===== src/rtl/mc_main_fsm.sv =====
// mc_main_fsm: main control sequencer for the multicycle MIPS datapath,
// with a wait-state handshake on the shared memory port.
module mc_main_fsm #(
    parameter int MEM_WAIT_EN = 1
) (
    input  logic       clk,
    input  logic       reset,
    input  logic [5:0] op,
    input  logic [5:0] funct,
    input  logic       zero,
    input  logic       mem_ready,
    output logic       memwrite,
    output logic       irwrite,
    output logic       pcen,
    output logic       iord,
    output logic       alusrca,
    output logic [1:0] alusrcb,
    output logic       regdst,
    output logic       memtoreg,
    output logic       regwrite,
    output logic [1:0] pcsrc,
    output logic [2:0] alucontrol,
    output logic       illegal_op,
    output logic [3:0] state
);

    typedef enum logic [3:0] {
        FETCH   = 4'd0,
        DECODE  = 4'd1,
        MEMADR  = 4'd2,
        MEMRD   = 4'd3,
        MEMWB   = 4'd4,
        MEMWR   = 4'd5,
        EXECUTE = 4'd6,
        ALUWB   = 4'd7,
        BRANCH  = 4'd8,
        ADDIEX  = 4'd9,
        ADDIWB  = 4'd10,
        JUMP    = 4'd11
    } state_t;

    localparam logic [5:0] OP_RTYPE = 6'b000000;
    localparam logic [5:0] OP_J     = 6'b000010;
    localparam logic [5:0] OP_BEQ   = 6'b000100;
    localparam logic [5:0] OP_BNE   = 6'b000101;
    localparam logic [5:0] OP_ADDI  = 6'b001000;
    localparam logic [5:0] OP_LW    = 6'b100011;
    localparam logic [5:0] OP_SW    = 6'b101011;

    localparam logic [5:0] F_ADD = 6'b100000;
    localparam logic [5:0] F_SUB = 6'b100010;
    localparam logic [5:0] F_AND = 6'b100100;
    localparam logic [5:0] F_OR  = 6'b100101;
    localparam logic [5:0] F_SLT = 6'b101010;

    state_t     st;
    logic       rdy;
    logic       rtype_ok;
    logic       op_ok;
    logic       is_bne;
    logic       pcwrite;
    logic       branch;
    logic       irwrite_s;
    logic       memwrite_s;
    logic       regwrite_s;
    logic       illegal_s;
    logic [1:0] aluop;

    // With wait states disabled every memory access completes in one cycle.
    assign rdy = (MEM_WAIT_EN != 0) ? mem_ready : 1'b1;

    assign rtype_ok = (funct == F_ADD) || (funct == F_SUB) ||
                      (funct == F_AND) || (funct == F_OR)  ||
                      (funct == F_SLT);

    assign op_ok = (op == OP_LW)   || (op == OP_SW)   ||
                   (op == OP_BEQ)  || (op == OP_BNE)  ||
                   (op == OP_ADDI) || (op == OP_J)    ||
                   ((op == OP_RTYPE) && rtype_ok);

    assign is_bne = (op == OP_BNE);

    always_ff @(posedge clk) begin
        if (reset) begin
            st <= FETCH;
        end else begin
            case (st)
                FETCH: begin
                    if (rdy)
                        st <= DECODE;
                end
                DECODE: begin
                    case (op)
                        OP_LW, OP_SW:    st <= MEMADR;
                        OP_RTYPE:        st <= rtype_ok ? EXECUTE : FETCH;
                        OP_BEQ, OP_BNE:  st <= BRANCH;
                        OP_ADDI:         st <= ADDIEX;
                        OP_J:            st <= JUMP;
                        default:         st <= FETCH;
                    endcase
                end
                MEMADR:  st <= (op == OP_SW) ? MEMWR : MEMRD;
                MEMRD: begin
                    if (rdy)
                        st <= MEMWB;
                end
                MEMWB:   st <= FETCH;
                MEMWR: begin
                    if (rdy)
                        st <= FETCH;
                end
                EXECUTE: st <= ALUWB;
                ALUWB:   st <= FETCH;
                BRANCH:  st <= FETCH;
                ADDIEX:  st <= ADDIWB;
                ADDIWB:  st <= FETCH;
                JUMP:    st <= FETCH;
                default: st <= FETCH;
            endcase
        end
    end

    always_comb begin
        iord       = 1'b0;
        alusrca    = 1'b0;
        alusrcb    = 2'b00;
        regdst     = 1'b0;
        memtoreg   = 1'b0;
        pcsrc      = 2'b00;
        aluop      = 2'b00;
        pcwrite    = 1'b0;
        branch     = 1'b0;
        irwrite_s  = 1'b0;
        memwrite_s = 1'b0;
        regwrite_s = 1'b0;
        illegal_s  = 1'b0;
        case (st)
            FETCH: begin
                alusrcb   = 2'b01;
                irwrite_s = rdy;
                pcwrite   = rdy;
            end
            DECODE: begin
                alusrcb   = 2'b11;
                illegal_s = ~op_ok;
            end
            MEMADR: begin
                alusrca = 1'b1;
                alusrcb = 2'b10;
            end
            MEMRD: begin
                iord = 1'b1;
            end
            MEMWB: begin
                memtoreg   = 1'b1;
                regwrite_s = 1'b1;
            end
            MEMWR: begin
                iord       = 1'b1;
                memwrite_s = 1'b1;
            end
            EXECUTE: begin
                alusrca = 1'b1;
                aluop   = 2'b10;
            end
            ALUWB: begin
                regdst     = 1'b1;
                regwrite_s = 1'b1;
            end
            BRANCH: begin
                alusrca = 1'b1;
                aluop   = 2'b01;
                pcsrc   = 2'b01;
                branch  = 1'b1;
            end
            ADDIEX: begin
                alusrca = 1'b1;
                alusrcb = 2'b10;
            end
            ADDIWB: begin
                regwrite_s = 1'b1;
            end
            JUMP: begin
                pcsrc   = 2'b10;
                pcwrite = 1'b1;
            end
            default: begin
            end
        endcase
    end

    always_comb begin
        alucontrol = 3'b010;
        case (aluop)
            2'b01: alucontrol = 3'b110;
            2'b10: begin
                case (funct)
                    F_SUB:   alucontrol = 3'b110;
                    F_AND:   alucontrol = 3'b000;
                    F_OR:    alucontrol = 3'b001;
                    F_SLT:   alucontrol = 3'b111;
                    default: alucontrol = 3'b010;
                endcase
            end
            default: alucontrol = 3'b010;
        endcase
    end

    // Architectural strobes are suppressed for the whole reset cycle.
    assign pcen       = ~reset & (pcwrite | (branch & (zero ^ is_bne)));
    assign irwrite    = ~reset & irwrite_s;
    assign memwrite   = ~reset & memwrite_s;
    assign regwrite   = ~reset & regwrite_s;
    assign illegal_op = ~reset & illegal_s;
    assign state      = st;

endmodule


===== config.mk =====
export PLATFORM = asap7
export DESIGN_NAME = mc_main_fsm
export DESIGN_NICKNAME = d
export VERILOG_FILES = /design/src/rtl/mc_main_fsm.sv
export SDC_FILE = /design/constraint.sdc
export NUM_CORES = 1
export LEC_CHECK = 0
export BUFFER_PORTS_ARGS = -buffer_cell BUFx4_ASAP7_75t_R
export CAP_MARGIN = 20
export CORE_MARGIN = 0.75
export CORE_UTILIZATION = 45
export CORNER = BC
export CTS_CLUSTER_DIAMETER = 30
export DETAILED_ROUTE_END_ITERATION = 10
export GPL_TIMING_DRIVEN = 0
export PLACE_DENSITY = 0.75
export SETUP_SLACK_MARGIN = 20.0
export SLEW_MARGIN = 20
export SYNTH_ARGS = -nofsm -noshare
export SYNTH_HDL_FRONTEND = slang
export SYNTH_SLANG_ARGS = --single-unit

===== constraint.sdc =====
# times in ps, capacitances in fF
create_clock -name clk -period 410 [get_ports clk]
set_input_delay 82 -clock clk [delete_from_list [all_inputs] [get_ports clk]]
set_output_delay 82 -clock clk [all_outputs]
set_load 1 [all_outputs]

==> results of run 1 <==
area by class of cell:
| type | instances | area share (%) |
|---|---|---|
| flip-flops and latches | 4 | 7.33 |
| inverters | 18 | 5.22 |
| plain buffers | 6 | 3.66 |
| clock buffers | 3 | 1.37 |
| well taps | 36 | 6.59 |
| repair buffers | 34 | 21.8 |
| multi-input cells | 81 | 54.0 |
path summary, 6_finish.rpt:
| check | to | cells after the start |
|---|---|---|
| setup reg to reg | state[1]$_SDFFE_PP0P_ | 5 |
| hold reg to reg | state[3]$_SDFFE_PP0P_ | 2 |
| setup / recovery | pcen | 7 |
| hold / removal | state[3]$_SDFFE_PP0P_ | 2 |
Yosys cell counts (all sizes together), types with 4 or more instances:
cell / n / share of area, %
OR4: 6 / 5.6
INV: 18 / 7.4
OA21: 5 / 4.6
OR3: 7 / 5.5
AND3: 8 / 7.3
AND4: 4 / 3.7
NAND2: 6 / 5.7
AO21: 8 / 6.3
XOR2: 4 / 5.7
BUF: 6 / 5.2
DFFHQN: 4 / 10
OR2: 5 / 3.9
AOI21: 4 / 4.2
NOR2: 8 / 6.8
layout by cell type, fill, tap and decap left out, types with 3 or more instances in the layout:
| cell type | count |
|---|---|
| BUFx2 | 5 |
| NAND2x1 | 4 |
| INVx1 | 15 |
| OA21x2 | 5 |
| OR4x1 | 5 |
| AO21x1 | 8 |
| BUFx4 | 34 |
| AND4x1 | 4 |
| OR2x2 | 5 |
| DFFHQNx1 | 4 |
| INVx2 | 3 |
| AND5x1 | 3 |
| AND3x1 | 7 |
| AOI211x1 | 3 |
| XOR2x2 | 4 |
| NOR2x1 | 7 |
| AND2x2 | 3 |
| AOI21x1 | 4 |
| OR3x1 | 7 |
| OA211x2 | 3 |
power by group:
group          internal, mW  switching [mW]  leakage [nW]
Clock               0.00962         0.00592         0.130
Sequential           0.0212         0.00434         0.649
Combinational        0.0689          0.0601          10.2
critical path: stages:
cell and delay (ps):
BUFx4 18, OR4x1 30, OR3x1 24, XOR2x2 25, OA211x2 21, NOR2x2 6
BUFx4 18
stage by stage:
step / hold WS (ps) / worst slack (ps)
3_3_place_gp: 60.5 / 102
4_1_cts: 60.8 / 102
2_1_floorplan: 57.8 / 130
5_1_grt: 62.9 / 98.7
3_5_place_dp: 60.2 / 102
6_report: 61.1 / 102
cells by family (layout without fill, tap and decap cells):
kind of cell              after synthesis  in the layout  synth area share, %
xor gates and xnor gates                4              4                 5.74
and+or+nand+nor                        50             50                 43.9
AOI/OAI and AO/OA                      27             27                 27.2
DFF                                     4              4                 10.4
buffers and inverters                  24             61                 12.6
per-layer routing:
metal  GRT usage (%)  up-vias
M1                 -      457
M2              15.8      547
M3              16.9       67
M4              3.02       12
M5              1.46        0
M6                 0        0
M7                 0        -
==> flow_metrics.env, run 1 <==
export IMPL_status="finished, final reports clean"
export IMPL_dieArea_um2=42.1
export IMPL_insertedDiodeCount=0
export IMPL_ios=36
export IMPL_area_growth_pct=42.4
export IMPL_overflow=0
export IMPL_postSynthCellCount=109
export IMPL_hold_start="state[3]$_SDFFE_PP0P_"
export IMPL_vdd_drop_max_v=0.00425
export IMPL_cp_required_ps=328
export IMPL_powerDensity_nw_per_um2=10700
export IMPL_fin_util_pct=65.9
export IMPL_fmax_mhz=3250
export IMPL_syn_area_um2=11.2
export IMPL_drtPass1Iterations=2
export IMPL_r2r_start="state[1]$_SDFFE_PP0P_"
export IMPL_reg2reg_slack_ps=228
export IMPL_start_util_pct=46.3
export IMPL_rsz0062_at_grt="false"
export IMPL_fp_coreArea_um2=24.1
export IMPL_drc=0
export IMPL_die_w_um=6.49
export IMPL_cp_end_kind="primary output"
export IMPL_min_path_type="reg2reg"
export IMPL_gp_congestion=0.494
export IMPL_ys_flop_type="DFFHQNx1"
export IMPL_cts_setup_buffers=0
export IMPL_wire_per_inst_um=1.37
export IMPL_routed_wl_m3_um=130
export IMPL_hpwlAfterDp_um=213
export IMPL_placed_area_um2=15.7
export IMPL_seq_area_um2=1.17
export IMPL_cts_tree="done"
export IMPL_clk_latency_ps=25
export IMPL_drt_total_wl_um=249
export IMPL_wl_m2_um=92
export IMPL_dr_wl_m4_um=19
export IMPL_leakage_nw=11.0
export IMPL_slew_violations=0
export IMPL_clk_pin_slew_ps=7
export IMPL_critPathKind="in2out"
export IMPL_cts_hold_buf=0
export IMPL_cts_buffers=3
export IMPL_syn_nets=125
export IMPL_cts_num_sinks=4
export IMPL_synth_seq_cells=4
export IMPL_grt_first_pass_wirelength_um=437
export IMPL_cp_arrival_ps=226
export IMPL_vias_per_cell=5.95
export IMPL_post_route_min_period_ps=308
export IMPL_finalSetupTns_ps=0
export IMPL_portBuffers=34
export IMPL_period_share_pct=75.0
export IMPL_multi_input_area_um2=8.60
export IMPL_final_antenna_net_count=0
export IMPL_grt_pass1_vias=1067
export IMPL_clock_path_buffers=2
export IMPL_synth_yosys_warnings=1
export IMPL_async_reset_ff_share_pct=0
export IMPL_fin_nets=164
export IMPL_drt_iter0_drc=28
export IMPL_dp_cells=179
export IMPL_finalPower_mw=0.170
export IMPL_relSlewSlack_pct=85.1
export IMPL_ctsResizeCount=0
export IMPL_htree_num_levels=1
export IMPL_cts_root_buf="BUFx2"
export IMPL_hold_viol=0
export IMPL_nFillCells=159
export IMPL_drv_cap=0
export IMPL_synth_seq_area_share_pct=10.4
export IMPL_top_layer_used="M5"
export IMPL_track_usage_pct=7.71
export IMPL_ys_types=29
export IMPL_largest_reg_flops=4
export IMPL_via_count=1083
export IMPL_crit_start="op[4]"
export IMPL_tightest_slew_ps=47.8
export IMPL_layout_drive_gt1_share_pct=49.3
export IMPL_final_area_um2=15.9
export IMPL_rows=18
export IMPL_crit_fanout=5
export IMPL_clock_skew_ps=0.741
export IMPL_final_instance_count_excl_fill=182
export IMPL_die_y_um=6.49
export IMPL_setup_viol=0
export IMPL_grt_max_degree=11
export IMPL_syn_avg_cell_area_um2=0.103
export IMPL_startpoint_type="input port"
Power figures use the tool's default switching activity.
==> run 2: changes to the inputs <==
CORE_UTILIZATION = 44   (was 45)
PLACE_DENSITY = 0.77   (was 0.75)
clock period = 280 ps   (was 410 ps; I/O delays follow)
==> flow_metrics.env, run 2 (same netlist as run 1, synthesis figures left out) <==
export IMPL_status="finished, final reports clean"
export IMPL_cp_end_kind="primary output"
export IMPL_slew_violations=0
export IMPL_largest_reg_flops=4
export IMPL_power_switching_mw=0.104
export IMPL_vdd_drop_max_v=0.00588
export IMPL_drt_total_wl_um=247
export IMPL_grt_pass1_vias=1088
export IMPL_clk_pin_slew_ps=8
export IMPL_period_share_pct=91.9
export IMPL_crit_fanout=10
export IMPL_multi_input_area_um2=8.60
export IMPL_start_util_pct=45.8
export IMPL_p_seq_share_pct=14.6
export IMPL_drv_cap=0
export IMPL_overflow=0
export IMPL_finalWorstSetupSlack_ps=22.7
export IMPL_dp_cells=179
export IMPL_seq_area_um2=1.18
export IMPL_fp_coreArea_um2=24.4
export IMPL_hpwlAfterDp_um=211
export IMPL_layout_drive_gt1_share_pct=50.7
export IMPL_final_antenna_net_count=0
export IMPL_r2r_end="state[1]$_SDFFE_PP0P_"
export IMPL_cts_root_buf="BUFx2"
export IMPL_nFillCells=163
export IMPL_die_y_um=6.54
export IMPL_portBuffers=34
export IMPL_final_instance_count_excl_fill=184
export IMPL_fin_nets=166
export IMPL_cts_hold_buf=0
export IMPL_power_internal_mw=0.148
export IMPL_track_usage_pct=7.49
export IMPL_r2r_start="state[1]$_SDFFE_PP0P_"
export IMPL_reg2reg_slack_ps=104
export IMPL_final_area_um2=16.1
export IMPL_dieArea_um2=42.8
export IMPL_cp_arrival_ps=201
export IMPL_cts_tree="done"
export IMPL_setup_viol=0
export IMPL_swShare_pct=41.2
export IMPL_final_cell_mix="BUFx4 (34), INVx1 (15), AO21x1 (8)"
export IMPL_critPathKind="reg2out"
export IMPL_crit_start="state[3]$_SDFFE_PP0P_"
export IMPL_leakage_nw=11.3
export IMPL_cts_num_sinks=4
export IMPL_whs_ps=60.0
export IMPL_min_path_type="in2reg"
export IMPL_pwr_share_clk_pct=9.1
export IMPL_htree_num_levels=1
export IMPL_layout_commonest_cell="BUFx4"
export IMPL_crit_path_end="alucontrol[0]"
export IMPL_drc=0
export IMPL_area_growth_pct=44.1
export IMPL_via_count=1113
export IMPL_post_route_min_period_ps=257
export IMPL_insertedDiodeCount=0
export IMPL_reg2reg_depth=5
export IMPL_drtPass1Iterations=2
export IMPL_hold_viol=0
export IMPL_fmax_mhz=3890
export IMPL_relSlewSlack_pct=89.5
export IMPL_die_w_um=6.54
export IMPL_grt_first_pass_wirelength_um=427
export IMPL_ios=36
export IMPL_cp_required_ps=224
export IMPL_power_frac_comb_pct=76.3
export IMPL_dpl_worst_slack_ps=24.4
export IMPL_clock_path_buffers=2
export IMPL_clock_skew_ps=1.15
export IMPL_finalSetupTns_ps=0
export IMPL_gp_congestion=0.485
export IMPL_placed_area_um2=15.7
export IMPL_grt_max_degree=11
export IMPL_rsz0062_at_grt="true"
export IMPL_clk_latency_ps=25
export IMPL_rows=18
export IMPL_startpoint_type="flop"
export IMPL_drt_iter0_drc=33
export IMPL_tightest_slew_ps=33.7
export IMPL_cts_buffers=3
export IMPL_vias_per_cell=6.05
export IMPL_powerDensity_nw_per_um2=15700
export IMPL_wire_per_inst_um=1.34
-- run 2: cell types whose count changed in the layout (fill, tap and decap cells not counted) --
cell	change
BUFx3	+2
DFFHQNx1	-1
DFFHQNx2	+1
-- run 2: timing repair --
| action | 4_1_cts | 5_1_grt |
|---|---|---|
| hold endpoints to repair | 0 | 0 |
| gates resized for setup | 0 | 1 |
| endpoints found under the setup margin | 0 | 2 |
| setup buffers | 0 | 2 |
-- run 2: power groups by stage --
stage	logic, mW	registers [mW]	clock network [mW]
after floorplan	0.135	0.0374	0
final	0.193	0.0369	0.0229
after CTS	0.190	0.0373	0.0230
after detailed placement	0.190	0.0378	0
after global placement	0.189	0.0377	0
after global routing	0.201	0.0374	0.0238
-- run 2: how the worst min path moves through the flow --
stage / cells past startpoint / slack, ps / end / startpoint
after floorplan: 2 / 58 / state[3]$_SDFFE_PP0P_ / state[3]$_SDFFE_PP0P_
after global routing: 3 / 59 / state[1]$_SDFFE_PP0P_ / reset
final: 3 / 60 / state[1]$_SDFFE_PP0P_ / reset
after detailed placement: 2 / 61 / state[3]$_SDFFE_PP0P_ / state[3]$_SDFFE_PP0P_
after global placement: 2 / 60 / state[3]$_SDFFE_PP0P_ / state[3]$_SDFFE_PP0P_
after CTS: 3 / 58 / state[1]$_SDFFE_PP0P_ / reset
-- run 2: routing by layer --
layer	global-route usage, %	routed length (um)	part of all wire, %
M5	1.78	5	2.0
M7	0	0	0
M6	0	0	0
M3	15.7	126	51
M4	2.72	21	8.5
M2	15.9	93	38
-- run 2: metrics by stage --
stage | total power [mW] | util [%]
3_3_place_gp | 0.226 | 64.3
5_1_grt | 0.262 | 66.0
2_1_floorplan | 0.172 | -
4_1_cts | 0.250 | 65.2
6_report | 0.252 | 66.0
3_5_place_dp | 0.227 | 64.3
-- run 2: final cells by class --
type	instances	area share, %
plain buffers	6	3.62
clock buffers	3	1.36
inverters	18	5.16
multi-input cells	81	53.4
flip-flops and latches	4	7.33
well taps	36	6.52
repair buffers	36	22.6
-- run 2: critical path: stages (launching register included) --
cell and delay [ps]:
DFFHQNx1 44, BUFx3 23, AND2x2 19, AND3x1 27, AND5x1 32, AO21x1 12, BUFx4 17
==> run 3: changes to the inputs <==
CELL_PAD_IN_SITES_DETAIL_PLACEMENT = 1   (was not set)
CELL_PAD_IN_SITES_GLOBAL_PLACEMENT = 2   (was not set)
CORE_UTILIZATION = 25   (was 44)
CTS_CLUSTER_DIAMETER = not set   (was 30)
PLACE_DENSITY = not set   (was 0.77)
PLACE_DENSITY_LB_ADDON = 0.1   (was not set)
==> flow_metrics.env, run 3 (same netlist as run 1, synthesis figures left out) <==
export IMPL_gp_congestion=0.513
export IMPL_whs_ps=60.2
export IMPL_largest_reg_flops=4
export IMPL_r2r_start="state[1]$_SDFFE_PP0P_"
export IMPL_busiest_layer="M3"
export IMPL_hold_viol=0
export IMPL_grt_max_degree=11
export IMPL_post_route_min_period_ps=256
export IMPL_layout_commonest_cell="BUFx4"
export IMPL_use_m3_pct=12.7
export IMPL_portBuffers=34
export IMPL_hpwlAfterDp_um=265
export IMPL_crit_start="op[4]"
export IMPL_track_usage_pct=5.96
export IMPL_setup_viol=0
export IMPL_dr_wl_m4_um=21
export IMPL_cts_buffers=3
export IMPL_cts_num_sinks=4
export IMPL_startpoint_type="input port"
export IMPL_crit_fanout=5
export IMPL_min_path_type="in2reg"
export IMPL_cts_root_buf="BUFx2"
export IMPL_hold_start="reset"
export IMPL_relSlewSlack_pct=88.7
export IMPL_die_w_um=8.19
export IMPL_cts_hold_buf=0
export IMPL_insertedDiodeCount=0
export IMPL_fp_coreArea_um2=43.0
export IMPL_final_cell_mix="BUFx4 (33), INVx1 (15), AO21x1 (8)"
export IMPL_wire_per_inst_um=1.58
export IMPL_clk_pin_slew_ps=7
export IMPL_clock_skew_ps=0.927
export IMPL_fin_util_pct=39.2
export IMPL_finalSetupTns_ps=0
export IMPL_grt_pass1_vias=1167
export IMPL_overflow=0
export IMPL_fin_nets=170
export IMPL_area_growth_pct=51.0
export IMPL_clock_path_buffers=2
export IMPL_vias_per_cell=5.81
export IMPL_finalPower_mw=0.262
export IMPL_drt_iter0_drc=4
export IMPL_via_count=1161
export IMPL_status="finished, final reports clean"
export IMPL_layout_drive_gt1_share_pct=52.0
export IMPL_routed_wl_m3_um=164
export IMPL_whs_endpoint="state[1]$_SDFFE_PP0P_"
export IMPL_drtPass1Iterations=2
export IMPL_vdd_drop_max_v=0.00177
export IMPL_cp_required_ps=224
export IMPL_grt_first_pass_wirelength_um=514
export IMPL_cp_end_kind="primary output"
export IMPL_drt_total_wl_um=315
export IMPL_hold_depth=3
export IMPL_dieArea_um2=67.0
export IMPL_wl_m2_um=118
export IMPL_rsz0062_at_grt="false"
export IMPL_m2_usage_pct=11.9
export IMPL_reg2reg_slack_ps=98
export IMPL_slew_violations=0
export IMPL_htree_num_levels=1
export IMPL_nFillCells=308
export IMPL_cts_tree="done"
export IMPL_fmax_mhz=3900
export IMPL_grtUsagem4_pct=2.15
export IMPL_start_util_pct=26.0
export IMPL_drc=0
export IMPL_clk_latency_ps=25
export IMPL_drv_cap=0
export IMPL_ios=36
export IMPL_final_antenna_net_count=0
export IMPL_leakage_nw=12.0
export IMPL_powerDensity_nw_per_um2=15500
export IMPL_critPathKind="in2out"
export IMPL_tightest_slew_ps=36.1
export IMPL_reg2reg_depth=6
export IMPL_die_y_um=8.19
export IMPL_r2r_end="state[1]$_SDFFE_PP0P_"
export IMPL_rows=24
export IMPL_cp_arrival_ps=200
export IMPL_period_share_pct=91.5
## run 3: worst max-delay path by stage
stage                          to  slack [ps]  cells after the start
floorplan                    pcen          52                      6
global placement             pcen          23                      7
detailed placement           pcen          22                      7
CTS                 alucontrol[0]          22                      6
global route                 pcen          20                      7
finish                       pcen          24                      7
## run 3: layout make-up
cell class	instances	area, um2	share of cell area [%]
clock buffer	3	0.219	1.30
inverter	18	0.831	4.92
multi-input combinational	81	8.60	51.0
buffer	6	0.642	3.80
timing repair buffer	40	4.01	23.7
tap	48	1.40	8.29
sequential	4	1.18	6.99
## run 3: stage by stage
stage	cells	setup WS [ps]	area (um2)
after floorplan	109	52.4	11.2
after global placement	191	23.2	16.1
after detailed placement	191	22.3	16.1
after CTS	194	21.5	16.3
after global routing	200	20.2	16.9
final	200	23.7	16.9
## run 3: layer usage
layer	vias up	share of wire, %
M7	-	0
M6	0	0
M5	0	3.5
M4	21	6.7
M3	56	52
M2	615	37
M1	469	-
## run 3: worst max-delay path, cell delays in order
cell and delay (ps):
BUFx4 18, OR4x1 30, OR3x1 24, XOR2x2 24, OA211x2 21, NOR2x2 6, BUFx4 18
## run 3: power by group
group	switching (mW)	internal, mW
sequential	0.00447	0.0316
clock	0.00851	0.0141
combinational	0.0942	0.109
total	0.107	0.155
## run 3: timing repair
| item | 4_1_cts | 5_1_grt |
|---|---|---|
| gates cloned | 0 | 0 |
| pin swaps | 0 | 4 |
| resized for setup | 2 | 1 |
| setup buffers | 0 | 6 |
| endpoints found under the setup margin | 1 | 2 |
